$ cat config.mk
export PLATFORM = ihp-sg13g2
export DESIGN_NAME = jtag_mem_cmd
export DESIGN_NICKNAME = d
export VERILOG_FILES = /design/src/rtl/jtag_mem_cmd.sv
export SDC_FILE = /design/constraint.sdc
export NUM_CORES = 1
export LEC_CHECK = 0
export BUFFER_PORTS_ARGS = -buffer_cell sg13g2_buf_2
export CAP_MARGIN = 15
export CORE_MARGIN = 25
export CORE_UTILIZATION = 30
export DETAILED_ROUTE_END_ITERATION = 8
export PLACE_DENSITY = 0.51
export SKIP_CTS_REPAIR_TIMING = 1
export SLEW_MARGIN = 20
export SYNTH_ARGS = -nofsm -noshare
export SYNTH_HDL_FRONTEND = slang
export SYNTH_SLANG_ARGS = --single-unit
$ cat constraint.sdc
create_clock -name clk -period 1.3 [get_ports clk]
set_input_delay 0.26 -clock clk [delete_from_list [all_inputs] [get_ports clk]]
set_output_delay 0.26 -clock clk [all_outputs]
set_load 0.01 [all_outputs]
$ cat src/rtl/jtag_mem_cmd.sv
// rtl/jtag_mem_cmd.sv - debug memory-access initiator: sequences TAP commands into imem/dmem strobes and returns one response per word
// Optional burst support is enabled by defining JTAG_MEM_CMD_AUTOINC_EN; without it every command is a single word.
module jtag_mem_cmd #(
    parameter int ADDR_WIDTH = 32,
    parameter int DATA_WIDTH = 32,
    parameter int RD_LATENCY = 1,
    parameter int CNT_WIDTH  = 8
) (
    input  logic                  clk,
    input  logic                  reset,
    input  logic                  cmd_valid,
    output logic                  cmd_ready,
    input  logic [1:0]            cmd_op,
    input  logic [ADDR_WIDTH-1:0] cmd_addr,
    input  logic [DATA_WIDTH-1:0] cmd_data,
    input  logic [CNT_WIDTH-1:0]  cmd_count,
    output logic                  rsp_valid,
    input  logic                  rsp_ready,
    output logic [DATA_WIDTH-1:0] rsp_data,
    output logic                  rsp_write,
    output logic                  imem_re,
    output logic                  imem_we,
    output logic [ADDR_WIDTH-1:0] imem_addr,
    output logic [DATA_WIDTH-1:0] imem_data_w,
    input  logic [DATA_WIDTH-1:0] imem_data_r,
    output logic                  dmem_re,
    output logic                  dmem_we,
    output logic [ADDR_WIDTH-1:0] dmem_addr,
    output logic [DATA_WIDTH-1:0] dmem_data_w,
    input  logic [DATA_WIDTH-1:0] dmem_data_r
);

    // Latency counter only needs to hold RD_LATENCY-1.
    localparam int LAT_W = (RD_LATENCY > 1) ? $clog2(RD_LATENCY) : 1;

    typedef enum logic [1:0] {
        ST_IDLE  = 2'd0,
        ST_ISSUE = 2'd1,
        ST_WAIT  = 2'd2,
        ST_RESP  = 2'd3
    } state_t;

    state_t                state_q, state_d;
    logic [1:0]            op_q, op_d;
    logic [ADDR_WIDTH-1:0] cur_addr_q, cur_addr_d;
    logic [DATA_WIDTH-1:0] data_q, data_d;
    logic [CNT_WIDTH-1:0]  remaining_q, remaining_d;
    logic [LAT_W-1:0]      lat_cnt_q, lat_cnt_d;
    logic                  cmd_ready_q, cmd_ready_d;
    logic                  rsp_valid_q, rsp_valid_d;
    logic [DATA_WIDTH-1:0] rsp_data_q, rsp_data_d;
    logic                  rsp_write_q, rsp_write_d;
    logic                  imem_re_q, imem_re_d;
    logic                  imem_we_q, imem_we_d;
    logic [ADDR_WIDTH-1:0] imem_addr_q, imem_addr_d;
    logic [DATA_WIDTH-1:0] imem_data_w_q, imem_data_w_d;
    logic                  dmem_re_q, dmem_re_d;
    logic                  dmem_we_q, dmem_we_d;
    logic [ADDR_WIDTH-1:0] dmem_addr_q, dmem_addr_d;
    logic [DATA_WIDTH-1:0] dmem_data_w_q, dmem_data_w_d;

    // Word issue request shared by command acceptance and burst continuation.
    logic                  do_issue;
    logic [1:0]            issue_op;
    logic [ADDR_WIDTH-1:0] issue_addr;
    logic [DATA_WIDTH-1:0] issue_data;
    logic [CNT_WIDTH-1:0]  start_remaining;

`ifdef JTAG_MEM_CMD_AUTOINC_EN
    assign start_remaining = cmd_count;
`else
    // Single-word build: the burst length field is present but ignored.
    logic unused_cmd_count;
    assign unused_cmd_count = ^cmd_count;
    assign start_remaining  = '0;
`endif

    // Next-state and next-output computation for the command sequencer.
    always_comb begin
        state_d       = state_q;
        op_d          = op_q;
        cur_addr_d    = cur_addr_q;
        data_d        = data_q;
        remaining_d   = remaining_q;
        lat_cnt_d     = lat_cnt_q;
        rsp_valid_d   = rsp_valid_q;
        rsp_data_d    = rsp_data_q;
        rsp_write_d   = rsp_write_q;
        imem_re_d     = 1'b0;
        imem_we_d     = 1'b0;
        imem_addr_d   = imem_addr_q;
        imem_data_w_d = imem_data_w_q;
        dmem_re_d     = 1'b0;
        dmem_we_d     = 1'b0;
        dmem_addr_d   = dmem_addr_q;
        dmem_data_w_d = dmem_data_w_q;
        do_issue      = 1'b0;
        issue_op      = op_q;
        issue_addr    = cur_addr_q;
        issue_data    = data_q;

        case (state_q)
            ST_IDLE: begin
                // cmd_ready_q is low in the first cycle after reset, so no accept there.
                if (cmd_ready_q && cmd_valid) begin
                    op_d        = cmd_op;
                    cur_addr_d  = cmd_addr;
                    data_d      = cmd_data;
                    remaining_d = start_remaining;
                    do_issue    = 1'b1;
                    issue_op    = cmd_op;
                    issue_addr  = cmd_addr;
                    issue_data  = cmd_data;
                    state_d     = ST_ISSUE;
                end
            end
            ST_ISSUE: begin
                if (op_q[0]) begin
                    rsp_data_d  = '0;
                    rsp_write_d = 1'b1;
                    rsp_valid_d = 1'b1;
                    state_d     = ST_RESP;
                end else begin
                    lat_cnt_d = LAT_W'(RD_LATENCY - 1);
                    state_d   = ST_WAIT;
                end
            end
            ST_WAIT: begin
                if (lat_cnt_q == '0) begin
                    rsp_data_d  = op_q[1] ? dmem_data_r : imem_data_r;
                    rsp_write_d = 1'b0;
                    rsp_valid_d = 1'b1;
                    state_d     = ST_RESP;
                end else begin
                    lat_cnt_d = lat_cnt_q - LAT_W'(1);
                end
            end
            ST_RESP: begin
                if (rsp_ready) begin
                    rsp_valid_d = 1'b0;
                    if (remaining_q == '0) begin
                        state_d = ST_IDLE;
                    end else begin
                        cur_addr_d  = cur_addr_q + ADDR_WIDTH'(1);
                        remaining_d = remaining_q - CNT_WIDTH'(1);
                        do_issue    = 1'b1;
                        issue_addr  = cur_addr_q + ADDR_WIDTH'(1);
                        state_d     = ST_ISSUE;
                    end
                end
            end
            default: state_d = ST_IDLE;
        endcase

        // Only the port picked by op[1] strobes; write data only moves on writes.
        if (do_issue) begin
            if (issue_op[1]) begin
                dmem_re_d   = ~issue_op[0];
                dmem_we_d   = issue_op[0];
                dmem_addr_d = issue_addr;
                if (issue_op[0]) dmem_data_w_d = issue_data;
            end else begin
                imem_re_d   = ~issue_op[0];
                imem_we_d   = issue_op[0];
                imem_addr_d = issue_addr;
                if (issue_op[0]) imem_data_w_d = issue_data;
            end
        end

        cmd_ready_d = (state_d == ST_IDLE);
    end

    // State and registered outputs; reset clears everything asynchronously.
    always_ff @(posedge clk or negedge reset) begin
        if (!reset) begin
            state_q       <= ST_IDLE;
            op_q          <= 2'b00;
            cur_addr_q    <= '0;
            data_q        <= '0;
            remaining_q   <= '0;
            lat_cnt_q     <= '0;
            cmd_ready_q   <= 1'b0;
            rsp_valid_q   <= 1'b0;
            rsp_data_q    <= '0;
            rsp_write_q   <= 1'b0;
            imem_re_q     <= 1'b0;
            imem_we_q     <= 1'b0;
            imem_addr_q   <= '0;
            imem_data_w_q <= '0;
            dmem_re_q     <= 1'b0;
            dmem_we_q     <= 1'b0;
            dmem_addr_q   <= '0;
            dmem_data_w_q <= '0;
        end else begin
            state_q       <= state_d;
            op_q          <= op_d;
            cur_addr_q    <= cur_addr_d;
            data_q        <= data_d;
            remaining_q   <= remaining_d;
            lat_cnt_q     <= lat_cnt_d;
            cmd_ready_q   <= cmd_ready_d;
            rsp_valid_q   <= rsp_valid_d;
            rsp_data_q    <= rsp_data_d;
            rsp_write_q   <= rsp_write_d;
            imem_re_q     <= imem_re_d;
            imem_we_q     <= imem_we_d;
            imem_addr_q   <= imem_addr_d;
            imem_data_w_q <= imem_data_w_d;
            dmem_re_q     <= dmem_re_d;
            dmem_we_q     <= dmem_we_d;
            dmem_addr_q   <= dmem_addr_d;
            dmem_data_w_q <= dmem_data_w_d;
        end
    end

    assign cmd_ready   = cmd_ready_q;
    assign rsp_valid   = rsp_valid_q;
    assign rsp_data    = rsp_data_q;
    assign rsp_write   = rsp_write_q;
    assign imem_re     = imem_re_q;
    assign imem_we     = imem_we_q;
    assign imem_addr   = imem_addr_q;
    assign imem_data_w = imem_data_w_q;
    assign dmem_re     = dmem_re_q;
    assign dmem_we     = dmem_we_q;
    assign dmem_addr   = dmem_addr_q;
    assign dmem_data_w = dmem_data_w_q;

endmodule

$ cat ihp-sg13g2_excerpts/config.mk
# Excerpt of ihp-sg13g2/config.mk
# A value set with ?= is a default, which the design's own settings replace.
export DONT_USE_CELLS += \
sg13g2_lgcp_1 \
sg13g2_sighold \
sg13g2_slgcp_1 \
sg13g2_dfrbp_2
export CORE_MARGIN ?= 17.5
export PLACE_DENSITY ?= 0.65
export MIN_ROUTING_LAYER    ?= Metal2
export MAX_ROUTING_LAYER    ?= Metal5
$ cat ihp-sg13g2_excerpts/tech.lef
# Excerpt of ihp-sg13g2/lef/sg13g2_tech.lef
LAYER Metal2
  TYPE ROUTING ;
  DIRECTION VERTICAL ;
  PITCH 0.48 ;
  WIDTH 0.20 ;
END Metal2
LAYER Metal3
  TYPE ROUTING ;
  DIRECTION HORIZONTAL ;
  PITCH 0.42 ;
  WIDTH 0.20 ;
END Metal3
LAYER Metal4
  TYPE ROUTING ;
  DIRECTION VERTICAL ;
  PITCH 0.48 ;
  WIDTH 0.20 ;
END Metal4
LAYER Metal5
  TYPE ROUTING ;
  DIRECTION HORIZONTAL ;
  PITCH 0.42 ;
  WIDTH 0.20 ;
END Metal5
# Excerpt of ihp-sg13g2/lef/sg13g2_stdcell.lef
SITE CoreSite
  CLASS CORE ;
  SIZE 0.48 BY 3.78 ;
END CoreSite
$ cat ihp-sg13g2_excerpts/setRC.tcl
# Excerpt of ihp-sg13g2/setRC.tcl
# Resistance in kohm and capacitance in pF, per um of wire. Final timing uses extracted values instead.
set_layer_rc -layer Metal2 -resistance 2.53519E-03 -capacitance 1.69121E-04
set_layer_rc -layer Metal3 -resistance 1.54329E-03 -capacitance 1.82832E-04
set_layer_rc -layer Metal4 -resistance 6.31424E-04 -capacitance 1.66454E-04
set_layer_rc -layer Metal5 -resistance 6.84051E-04 -capacitance 8.57431E-05
set_wire_rc -signal -resistance 2.07259E-03 -capacitance 1.73072E-04
set_wire_rc -clock -resistance 2.48603E-03 -capacitance 1.44812E-04
$ cat ihp-sg13g2_excerpts/cells.lib
/* Excerpt of the cell library that the flow read, with its values unchanged. It holds, for a
   selection of cell families, the type with the most total area after synthesis of run 1. It also
   covers part of the worst setup path after synthesis of run 1. Some of that path's arcs have their
   delay table, with only the index points near the path's slews and loads. Of an arc's conditions,
   only those that set its delay on the path are kept. The other tables are samples, cut to their
   first index points. Other cells, attributes and tables are omitted. */
/* ihp-sg13g2/lib/sg13g2_stdcell_typ_1p20V_25C.lib */
library (sg13g2_stdcell_typ_1p20V_25C) {
  delay_model : table_lookup;
  capacitive_load_unit (1,pf);
  leakage_power_unit : "1pW";
  time_unit : "1ns";
  voltage_unit : "1V";
  nom_temperature : 25;
  nom_voltage : 1.2;
  operating_conditions (sg13g2_stdcell_typ_1p20V_25C) {
    process : 1;
    temperature : 25;
    voltage : 1.2;
  }
  power_lut_template (POWER_7x7ds1) {
    variable_1 : input_transition_time;
    variable_2 : total_output_net_capacitance;
  }
  lu_table_template (TIMING_DELAY_7x7ds1) {
    variable_1 : input_net_transition;
    variable_2 : total_output_net_capacitance;
  }
  power_lut_template (passive_POWER_7x1ds1) {
    variable_1 : input_transition_time;
  }
  cell (sg13g2_a21oi_1) {
    area : 9.072;
    pin (Y) {
      direction : "output";
      function : "!((A1*A2)+B1)";
      max_capacitance : 0.3;
      timing () {
        related_pin : "A1";
        timing_sense : negative_unate;
        timing_type : combinational;
        cell_fall (TIMING_DELAY_7x7ds1) {
          index_1 ("0.174, 0.3294");
          index_2 ("0.001, 0.0234, 0.039");
          values ( \
            "0.0868663, 0.213236, 0.281434", \
            "0.112125, 0.271752, 0.351187" \
          );
        }
      }
    }
    pin (A1) {
      direction : "input";
      capacitance : 0.00301392;
    }
    pin (A2) {
      direction : "input";
      capacitance : 0.00304949;
    }
    pin (B1) {
      direction : "input";
      capacitance : 0.00287829;
    }
  }
  cell (sg13g2_a22oi_1) {
    area : 10.8486;
    cell_leakage_power : 138.865;
    pin (Y) {
      direction : "output";
      function : "!((A1*A2)+(B1*B2))";
      max_capacitance : 0.3;
    }
    pin (A1) {
      direction : "input";
      capacitance : 0.00310361;
    }
    pin (A2) {
      direction : "input";
      capacitance : 0.00309569;
    }
    pin (B1) {
      direction : "input";
      capacitance : 0.00303787;
    }
    pin (B2) {
      direction : "input";
      capacitance : 0.00301539;
    }
  }
  cell (sg13g2_buf_2) {
    area : 9.072;
    pin (X) {
      direction : "output";
      function : "A";
      max_capacitance : 0.6;
      timing () {
        related_pin : "A";
        timing_sense : positive_unate;
        timing_type : combinational;
        cell_fall (TIMING_DELAY_7x7ds1) {
          index_1 ("0.0186, 0.0966, 0.174");
          index_2 ("0.001, 0.0468, 0.078");
          values ( \
            "0.0610477, 0.122568, 0.157706", \
            "0.0973287, 0.160149, 0.195372", \
            "0.121182, 0.185907, 0.221283" \
          );
        }
      }
    }
    pin (A) {
      direction : "input";
      capacitance : 0.00261926;
    }
  }
  cell (sg13g2_dfrbpq_1) {
    area : 48.9888;
    cell_leakage_power : 510.516;
    pin (Q) {
      direction : "output";
      function : "IQ";
      max_capacitance : 0.3;
      timing () {
        related_pin : "CLK";
        timing_sense : non_unate;
        timing_type : rising_edge;
        cell_fall (TIMING_DELAY_7x7ds1) {
          index_1 ("0.0186, 0.0966, 0.174");
          index_2 ("0.001, 0.0234");
          values ( \
            "0.154285, 0.209118", \
            "0.191894, 0.246853", \
            "0.217177, 0.272107" \
          );
        }
      }
    }
    pin (CLK) {
      direction : "input";
      capacitance : 0.00276968;
      internal_power () {
        rise_power (passive_POWER_7x1ds1) {
          index_1 ("0.0186, 0.0966, 0.174");
          values ( \
            "0.0110468, 0.0106605, 0.0106869" \
          );
        }
      }
    }
    pin (D) {
      direction : "input";
      capacitance : 0.00141962;
    }
    pin (RESET_B) {
      direction : "input";
      capacitance : 0.00508666;
    }
    ff (IQ,IQN) {
      clear : "RESET_B'";
      clocked_on : "CLK";
      next_state : "D";
    }
  }
  cell (sg13g2_inv_1) {
    area : 5.4432;
    cell_leakage_power : 63.0032;
    pin (Y) {
      direction : "output";
      function : "!(A)";
      max_capacitance : 0.3;
    }
    pin (A) {
      direction : "input";
      capacitance : 0.00286745;
    }
  }
  cell (sg13g2_mux2_1) {
    area : 18.144;
    cell_leakage_power : 246.339;
    pin (X) {
      direction : "output";
      function : "(!S*A0)+(S*A1)";
      max_capacitance : 0.3;
      timing () {
        related_pin : "S";
        timing_sense : negative_unate;
        timing_type : combinational;
        when : "(A0 * !A1)";
        cell_fall (TIMING_DELAY_7x7ds1) {
          index_1 ("0.0186, 0.0966, 0.174");
          index_2 ("0.001, 0.0234");
          values ( \
            "0.138607, 0.204684", \
            "0.171992, 0.237997", \
            "0.193266, 0.259153" \
          );
        }
      }
      internal_power () {
        related_pin : "S";
        rise_power (POWER_7x7ds1) {
          index_1 ("0.0186, 0.0966, 0.174");
          index_2 ("0.001, 0.0234");
          values ( \
            "0.00907677, 0.00945737", \
            "0.00898543, 0.00934673", \
            "0.00895423, 0.00924473" \
          );
        }
      }
    }
    pin (A0) {
      direction : "input";
      capacitance : 0.00278055;
    }
    pin (A1) {
      direction : "input";
      capacitance : 0.00288461;
    }
    pin (S) {
      direction : "input";
      capacitance : 0.00505031;
    }
  }
  cell (sg13g2_nor4_2) {
    area : 21.7728;
    pin (Y) {
      direction : "output";
      function : "!(A+B+C+D)";
      max_capacitance : 0.6;
      timing () {
        related_pin : "B";
        timing_sense : negative_unate;
        timing_type : combinational;
        cell_rise (TIMING_DELAY_7x7ds1) {
          index_1 ("0.0186, 0.0966");
          index_2 ("0.001, 0.0468");
          values ( \
            "0.106402, 0.381209", \
            "0.131772, 0.407908" \
          );
        }
      }
    }
    pin (A) {
      direction : "input";
      capacitance : 0.00575888;
    }
    pin (B) {
      direction : "input";
      capacitance : 0.00571716;
    }
    pin (C) {
      direction : "input";
      capacitance : 0.00567206;
    }
    pin (D) {
      direction : "input";
      capacitance : 0.00553397;
    }
  }
  cell (sg13g2_o21ai_1) {
    area : 9.072;
    cell_leakage_power : 126.64;
    pin (Y) {
      direction : "output";
      function : "!((A1+A2)*B1)";
      max_capacitance : 0.3;
      timing () {
        related_pin : "B1";
        timing_sense : negative_unate;
        timing_type : combinational;
        when : "(!A1 * A2)";
        cell_fall (TIMING_DELAY_7x7ds1) {
          index_1 ("0.0186, 0.0966");
          index_2 ("0.001, 0.0234");
          values ( \
            "0.0305325, 0.125421", \
            "0.0513187, 0.164905" \
          );
        }
      }
    }
    pin (A1) {
      direction : "input";
      capacitance : 0.00337155;
    }
    pin (A2) {
      direction : "input";
      capacitance : 0.0033406;
    }
    pin (B1) {
      direction : "input";
      capacitance : 0.00320963;
    }
  }
}
* The excerpt's cells in the synthesized netlist of run 1
** Instances and area
- dfrbpq_1 :: number 243, area of all instances 11904.3 um^2
- mux2_1 :: number 191, area of all instances 3465.5 um^2
- a22oi_1 :: number 56, area of all instances 607.5 um^2
- inv_1 :: number 65, area of all instances 353.8 um^2
- o21ai_1 :: number 37, area of all instances 335.7 um^2
- a21oi_1 :: number 23, area of all instances 208.7 um^2
- buf_2 :: number 20, area of all instances 181.4 um^2
- nor4_2 :: number 4, area of all instances 87.1 um^2
- other types (24) :: number 224, area of all instances 2157.3 um^2
- total :: number 863, area of all instances 19301.3 um^2

* Slew, load and delay along the worst setup path after synthesis of run 1
Ideal clock, no wire load.
** Launch
- Path type :: register -> register
- Clock arrival at the launching flip-flop :: 0.0000 ns
** Arcs
- dfrbpq_1 :: pins CLK->Q, transitions rise->fall, slew at the input 0.0000 ns, load capacitance 0.0036 pF, cell delay 0.1515 ns
- buf_4 :: pins A->X, transitions fall->fall, slew at the input 0.0218 ns, load capacitance 0.0238 pF, cell delay 0.0798 ns
- nor4_2 :: pins B->Y, transitions fall->rise, slew at the input 0.0331 ns, load capacitance 0.0204 pF, cell delay 0.2274 ns
- a21oi_1 :: pins A1->Y, transitions rise->fall, slew at the input 0.2307 ns, load capacitance 0.0036 pF, cell delay 0.1118 ns
- buf_4 :: pins A->X, transitions fall->fall, slew at the input 0.0768 ns, load capacitance 0.0316 pF, cell delay 0.1118 ns
- nand2_1 :: pins B->Y, transitions fall->rise, slew at the input 0.0402 ns, load capacitance 0.0033 pF, cell delay 0.0406 ns
- o21ai_1 :: pins B1->Y, transitions rise->fall, slew at the input 0.0311 ns, load capacitance 0.0026 pF, cell delay 0.0408 ns
- buf_2 :: pins A->X, transitions fall->fall, slew at the input 0.0338 ns, load capacitance 0.0156 pF, cell delay 0.0878 ns
- nand2_1 :: pins B->Y, transitions fall->rise, slew at the input 0.0373 ns, load capacitance 0.0039 pF, cell delay 0.0413 ns
- buf_4 :: pins A->X, transitions rise->rise, slew at the input 0.0352 ns, load capacitance 0.0414 pF, cell delay 0.1128 ns
- buf_8 :: pins A->X, transitions rise->rise, slew at the input 0.0579 ns, load capacitance 0.0510 pF, cell delay 0.0946 ns
- mux2_1 :: pins S->X, transitions rise->fall, slew at the input 0.0400 ns, load capacitance 0.0014 pF, cell delay 0.1490 ns
** End of the path
- Arrival time :: 1.2494 ns
- Required time :: 1.1781 ns
- Path slack :: -0.0712 ns

==> results_dict.tcl, run 1 <==
set metrics [dict create \
    hpwl_microns 39150 \
    ys_types 32 \
    final-instance-count-excl-fill 1389 \
    metal2_length_microns 24730 \
    die_h_microns 303.7 \
    netlist_area_sq_mm 0.01930 \
    violations "negative setup slack" \
    worst_hold_slack_ns 0.1604 \
    row_count 66 \
    vdd_drop_max_v 0.009873 \
    worstReg2RegEnd "dmem_addr[24]" \
    totalWireLength_microns 49360 \
    worst_ep_required_time_ns 1.47 \
    diodes 0 \
    start_util 0.3059 \
    clkTransAtPathRegs_ns 0.03 \
    synthesis.nets 1005 \
    seqCellArea_sq_mm 0.01192 \
    crit_type "flip-flop to flip-flop" \
    grt_pass1_vias 8843 \
    fillCellCount 3804 \
    vias_per_cell 5.906 \
    drv_fanout 0 \
    area_growth_pct 37.26 \
    clock_path_buffers 3 \
    die_width_microns 303.7 \
    track_usage 0.06680 \
    rrSetupSlack_ns -0.16 \
    fin_nets 1531 \
    synth-seq-area-share 0.6168 \
    r2r_start "cur_addr_q[16]" \
    ys_ff_latch 243 \
    hp-start "cmd_addr[15]" \
    setup_slack_ns -0.1569 \
    clock_skew_ns 0.01074 \
    tapCellCount 0 \
    boundaryPins 309 \
    antenna_found_initial 0 \
    max_slew_margin 0.8966 \
    cts_root_buf "buf_8" \
    crit_arrival_ns 1.63 \
    grt_first_pass_wirelength_microns 69810 \
    fin_crit_sh 1.121 \
    tns_ns -8.070 \
    drtPass1Iterations 4 \
    clock-sinks 243 \
    avgSynthCellArea_sq_um 22.37 \
    insertion_delay_ns 0.30 \
    wl_metal4_microns 642 \
    drt.antenna.violating_nets 0 \
    powerDensity_mw_per_mm2 1025 \
    postLayoutCoreUtil 0.4198 \
    min_period_ns 1.457 \
    netlist_instances 863 \
    cts_buffers 40 \
    hold_class "input port to flip-flop" \
    placed_cells 1315 \
    drive_gt1_frac 0.3665 \
    multi_input_area_sq_mm 0.006575 \
    vias 8204 \
    metal3_wirelength_microns 23990 \
    holdPathStages 3 \
    fmax_ghz 0.6864 \
    leakagePower_nw 2490 \
    htree_levels 3 \
    overflow 0 \
    cp_max_fo 8 \
    yosysWarnings 1 \
    grt_max_degree 9 \
    io_buffers 300 \
    finalSetupViolations 145 \
    rsz0062_at_grt "true" \
    report.final.slew_viol_count 0 \
    cp-end-kind "flip-flop" \
    dieArea_sq_mm 0.09221 \
    drt_iter0_drc 329 \
    drc 0 \
    routabilityCongestion 0.5971 \
    r2r_cells 9 \
    wl_per_cell_microns 35.54 \
    fin_total_pwr_w 0.02715 \
    whs_endpoint "cur_addr_q[15]" \
    crit_path_start_kind "flip-flop" \
    outcome "finished with violations" \
    maxCapViolations 0 \
    tightest_slew_ns 0.2593 \
    coreArea_sq_mm 0.06311 \
    tritoncts "done" \
    final-hold-violation-count 0 \
]
## registers in the layout (all words and copies together), names as in the netlist, 2 cells and up
name         count
cur_addr_q      32
data_q          32
dmem_addr       32
dmem_data_w     32
imem_addr       32
imem_data_w     32
op_q             2
remaining_q      8
rsp_data        32
state_q          2
## cells in the mapped netlist, drive strengths merged
master | n | area share
or4 | 3 | 0.0023
a221oi | 2 | 0.0015
or2 | 2 | 0.00094
mux2 | 191 | 0.18
and2 | 17 | 0.0080
buf | 60 | 0.033
nand4 | 16 | 0.0090
dfrbpq | 243 | 0.62
or3 | 8 | 0.0053
nand2b | 8 | 0.0038
o21ai | 37 | 0.017
nor4 | 9 | 0.0073
and4 | 4 | 0.0030
inv | 65 | 0.018
xor2 | 1 | 0.00075
a21oi | 23 | 0.011
nand3 | 26 | 0.012
nor2 | 23 | 0.0088
nor2b | 6 | 0.0028
a22oi | 56 | 0.031
nand2 | 48 | 0.018
nor3 | 7 | 0.0037
nand3b | 2 | 0.0013
a21o | 4 | 0.0026
and3 | 2 | 0.0013
## stage by stage
| stage | worst slack (ns) | cell area (sq um) |
|---|---|---|
| 6_report | -0.1569 | 26500 |
| 5_1_grt | -0.2750 | 26500 |
| 4_1_cts | -0.2151 | 25470 |
| 3_5_place_dp | -0.2498 | 23770 |
| 3_3_place_gp | -0.2313 | 23770 |
| 2_1_floorplan | 0.003092 | 19340 |
## report_power, final
| group | total (W) | internal (W) | switching, W |
|---|---|---|---|
| combinational | 0.00662 | 0.00338 | 0.00324 |
| clock | 0.00646 | 0.00419 | 0.00227 |
| sequential | 0.0141 | 0.0133 | 0.000743 |
## cell families after synthesis
| group | after synthesis | share of synthesized area |
|---|---|---|
| flops | 243 | 0.6168 |
| compound gates | 122 | 0.06381 |
| simple gates | 181 | 0.08818 |
| buf+inv | 125 | 0.05095 |
| xor+xnor | 1 | 0.0007520 |
| mux | 191 | 0.1795 |
## critical path, stage by stage (launching register included)
cell	delay, ns
dfrbpq_1	0.18
nand4_1	0.20
nor4_2	0.19
nand4_1	0.18
buf_4	0.15
buf_8	0.09
or3_1	0.12
nand4_1	0.05
buf_2	0.09
mux2_1	0.09
## how the worst max path moves through the flow
stage	from	end	slack, ns	cells past startpoint
5_1_grt	cur_addr_q[16]	imem_addr[28]	-0.28	8
6_report	cur_addr_q[16]	dmem_addr[24]	-0.16	9
3_5_place_dp	rsp_ready	dmem_addr[16]	-0.25	8
3_3_place_gp	rsp_ready	dmem_addr[16]	-0.23	8
2_1_floorplan	cur_addr_q[13]	dmem_addr[27]	0.003	9
4_1_cts	remaining_q[3]	dmem_addr[16]	-0.22	9
## area by class of cell
type	instances	share of cell area
Sequential cell	243	0.4497
Multi-Input combinational cell	495	0.2482
Timing Repair Buffer	544	0.2241
Clock buffer	42	0.06451
Inverter	65	0.01356
## layer usage
metal   global-route usage  vias to the layer above  share of wire
Metal1                   -                     4287              -
Metal2              0.1515                     3810           0.50
Metal3              0.1184                      107           0.49
Metal4                   0                        0          0.013
Metal5                   0                        -              0
## placed cells by master (no fill, tap or decap), types with 4 or more instances in the layout
cell type,count
dfrbpq_2,6
inv_1,62
a21oi_1,16
buf_16,52
or3_1,8
buf_2,347
nand3_1,26
nor2_2,4
dfrbpq_1,237
nor4_2,7
and4_1,4
a21oi_2,7
nand2_1,36
nand4_1,16
buf_1,128
buf_8,39
and2_1,15
nor3_2,4
a22oi_1,56
nand2_2,12
nor2_1,19
nand2b_1,6
buf_4,20
o21ai_1,37
nor2b_1,6
mux2_1,189
(Power assumes the default switching activity.)
==> inputs of run 2 (changes only) <==
==> constraint.sdc (replaced) <==
create_clock -name clk -period 1.3 [get_ports clk]
set_input_delay 0.065 -clock clk [delete_from_list [all_inputs] [get_ports clk]]
set_output_delay 0.065 -clock clk [all_outputs]
set_load 0.01 [all_outputs]
==> run 2 against run 1 <==
  * The flow still finishes with violations (negative setup slack)
  * Clock power is essentially flat
  * Hold slack lost 0.16 ns
  * Sequential power barely moved
  * First-iteration DRC count grew 18%
  * Register-to-register slack worse by 0.04 ns
  * Sequential cell count stayed put
==> results_dict.tcl, run 2 (synthesized netlist as in run 1, its figures left out) <==
set metrics [dict create \
    tightest_slew_ns 0.2591 \
    hold_class "input port to flip-flop" \
    cp_max_fo 8 \
    worst_ep_required_time_ns 1.47 \
    leakagePower_nw 2475 \
    layout_common_cells "338 x buf_2, 237 x dfrbpq_1, 187 x mux2_1" \
    hpwl_microns 39550 \
    start_util 0.3059 \
    post-place-ws_ns -0.2155 \
    report.final.slew_viol_count 0 \
    multi_input_area_sq_mm 0.006574 \
    drt_iter0_drc 387 \
    antenna_found_initial 0 \
    totalWireLength_microns 49710 \
    violations "negative setup slack" \
    drc 0 \
    cp-end-kind "flip-flop" \
    clock_path_buffers 3 \
    finalSetupViolations 116 \
    crit_type "flip-flop to flip-flop" \
    outcome "finished with violations" \
    setup_slack_ns -0.1995 \
    cp_cell_sequence "nand4_1 -> nor4_2 -> nand4_1 -> buf_4 -> buf_2 -> buf_2 -> o21ai_1 -> nand2b_2 -> mux2_1" \
    track_usage 0.06797 \
    cp_top_family "simple AND/OR/NAND/NOR gates" \
    max_slew_margin 0.8967 \
    drv_fanout 0 \
    io_buffers 300 \
    boundaryPins 309 \
    clkTransAtPathRegs_ns 0.03 \
    row_count 66 \
    metal3_wirelength_microns 24280 \
    fin_crit_sh 1.153 \
    fin_nets 1579 \
    tritoncts "done" \
    metal2_length_microns 25130 \
    final-hold-violation-count 0 \
    fillCellCount 3706 \
    vias 8334 \
    seqCellArea_sq_mm 0.01192 \
    placed_cells 1320 \
    final-instance-count-excl-fill 1437 \
    rsz0062_at_grt "true" \
    drive_gt1_frac 0.3445 \
    crit_path_start_kind "flip-flop" \
    drt.antenna.violating_nets 0 \
    coreArea_sq_mm 0.06311 \
    vias_per_cell 5.800 \
    vdd_drop_max_v 0.01697 \
    cts_root_buf "buf_8" \
    crit_arrival_ns 1.67 \
    fmax_ghz 0.6669 \
    powerDensity_mw_per_mm2 1000 \
    maxCapViolations 0 \
    grt_first_pass_wirelength_microns 70980 \
    insertion_delay_ns 0.29 \
    clock_skew_ns 0.008744 \
    cts_buffers 40 \
    grt_max_degree 9 \
    layout_commonest_cell "buf_2" \
    diodes 0 \
    routabilityCongestion 0.6005 \
    crit_buf_inv 3 \
    die_width_microns 303.7 \
    die_h_microns 303.7 \
    drtPass1Iterations 4 \
    dieArea_sq_mm 0.09221 \
    wl_per_cell_microns 34.59 \
    tapCellCount 0 \
    min_period_ns 1.499 \
    wl_metal4_microns 299 \
    htree_levels 3 \
    overflow 0 \
    slowest_stage "nand4_1" \
    clock-sinks 243 \
    grt_pass1_vias 9031 \
    area_growth_pct 40.48 \
    cp_slowest_stage_delay_ns 0.22 \
]
## run 2: changes by cell type in the layout (fill, tap and decap cells not counted), moves of 3 or more
cell	delta
dlygate4sd3_1	+36
buf_1	+25
buf_2	-9
nand2_1	+4
nand2_2	-4
buf_4	-3
nor2_1	-3
nor2_2	+3
## run 2: final cells by class
type,instances,share of cell area
flip-flops and latches,243,0.4394
multi-input cells,495,0.2424
repair buffers,592,0.2418
clock buffers,42,0.06303
inverters,65,0.01338
## run 2: worst paths after layout
path	start	to	slack, ns	cells after the start
max in group asynchronous	reset	dmem_addr[16]	0.37	5
min in group asynchronous	reset	imem_data_w[7]	0.36	2
min	cmd_addr[25]	cur_addr_q[25]	0.005	3
max	cur_addr_q[15]	imem_addr[23]	-0.20	9
min reg2reg	dmem_addr[30]	dmem_addr[30]	0.30	2
max reg2reg	cur_addr_q[15]	imem_addr[23]	-0.20	9
## run 2: stage by stage
step	TNS, ns	hold slack [ns]	util	power (W)	cell area, sq um
6_report	-13.38	0.005211	0.4297	0.02712	27120
5_1_grt	-26.52	0.0005455	0.4297	0.02835	27120
4_1_cts	-18.23	-0.05274	0.4012	0.02671	25320
3_5_place_dp	-16.19	0.2589	0.3741	0.02024	23610
3_3_place_gp	-12.92	0.2680	0.3740	0.02019	23600
2_1_floorplan	0	0.1620	-	0.01713	19340
## run 2: worst reg2reg max path, stage delays in order (launching register included)
cell	delay, ns
dfrbpq_1	0.18
nand4_1	0.18
nor4_2	0.17
nand4_1	0.22
buf_4	0.15
buf_2	0.08
buf_2	0.08
o21ai_1	0.10
nand2b_2	0.13
mux2_1	0.09
## run 2: routing by layer
metal   vias up  share of wire  global-route usage
Metal2     3883           0.51              0.1533
Metal4        0         0.0060           0.0008699
Metal3       62           0.49              0.1206
Metal1     4389              -                   -
Metal5        -              0                   0
## run 2: power breakdown
group | internal (W) | switching, W
clock network | 0.00419 | 0.00224
registers | 0.0133 | 0.000744
logic | 0.00336 | 0.00326
total | 0.0209 | 0.00625
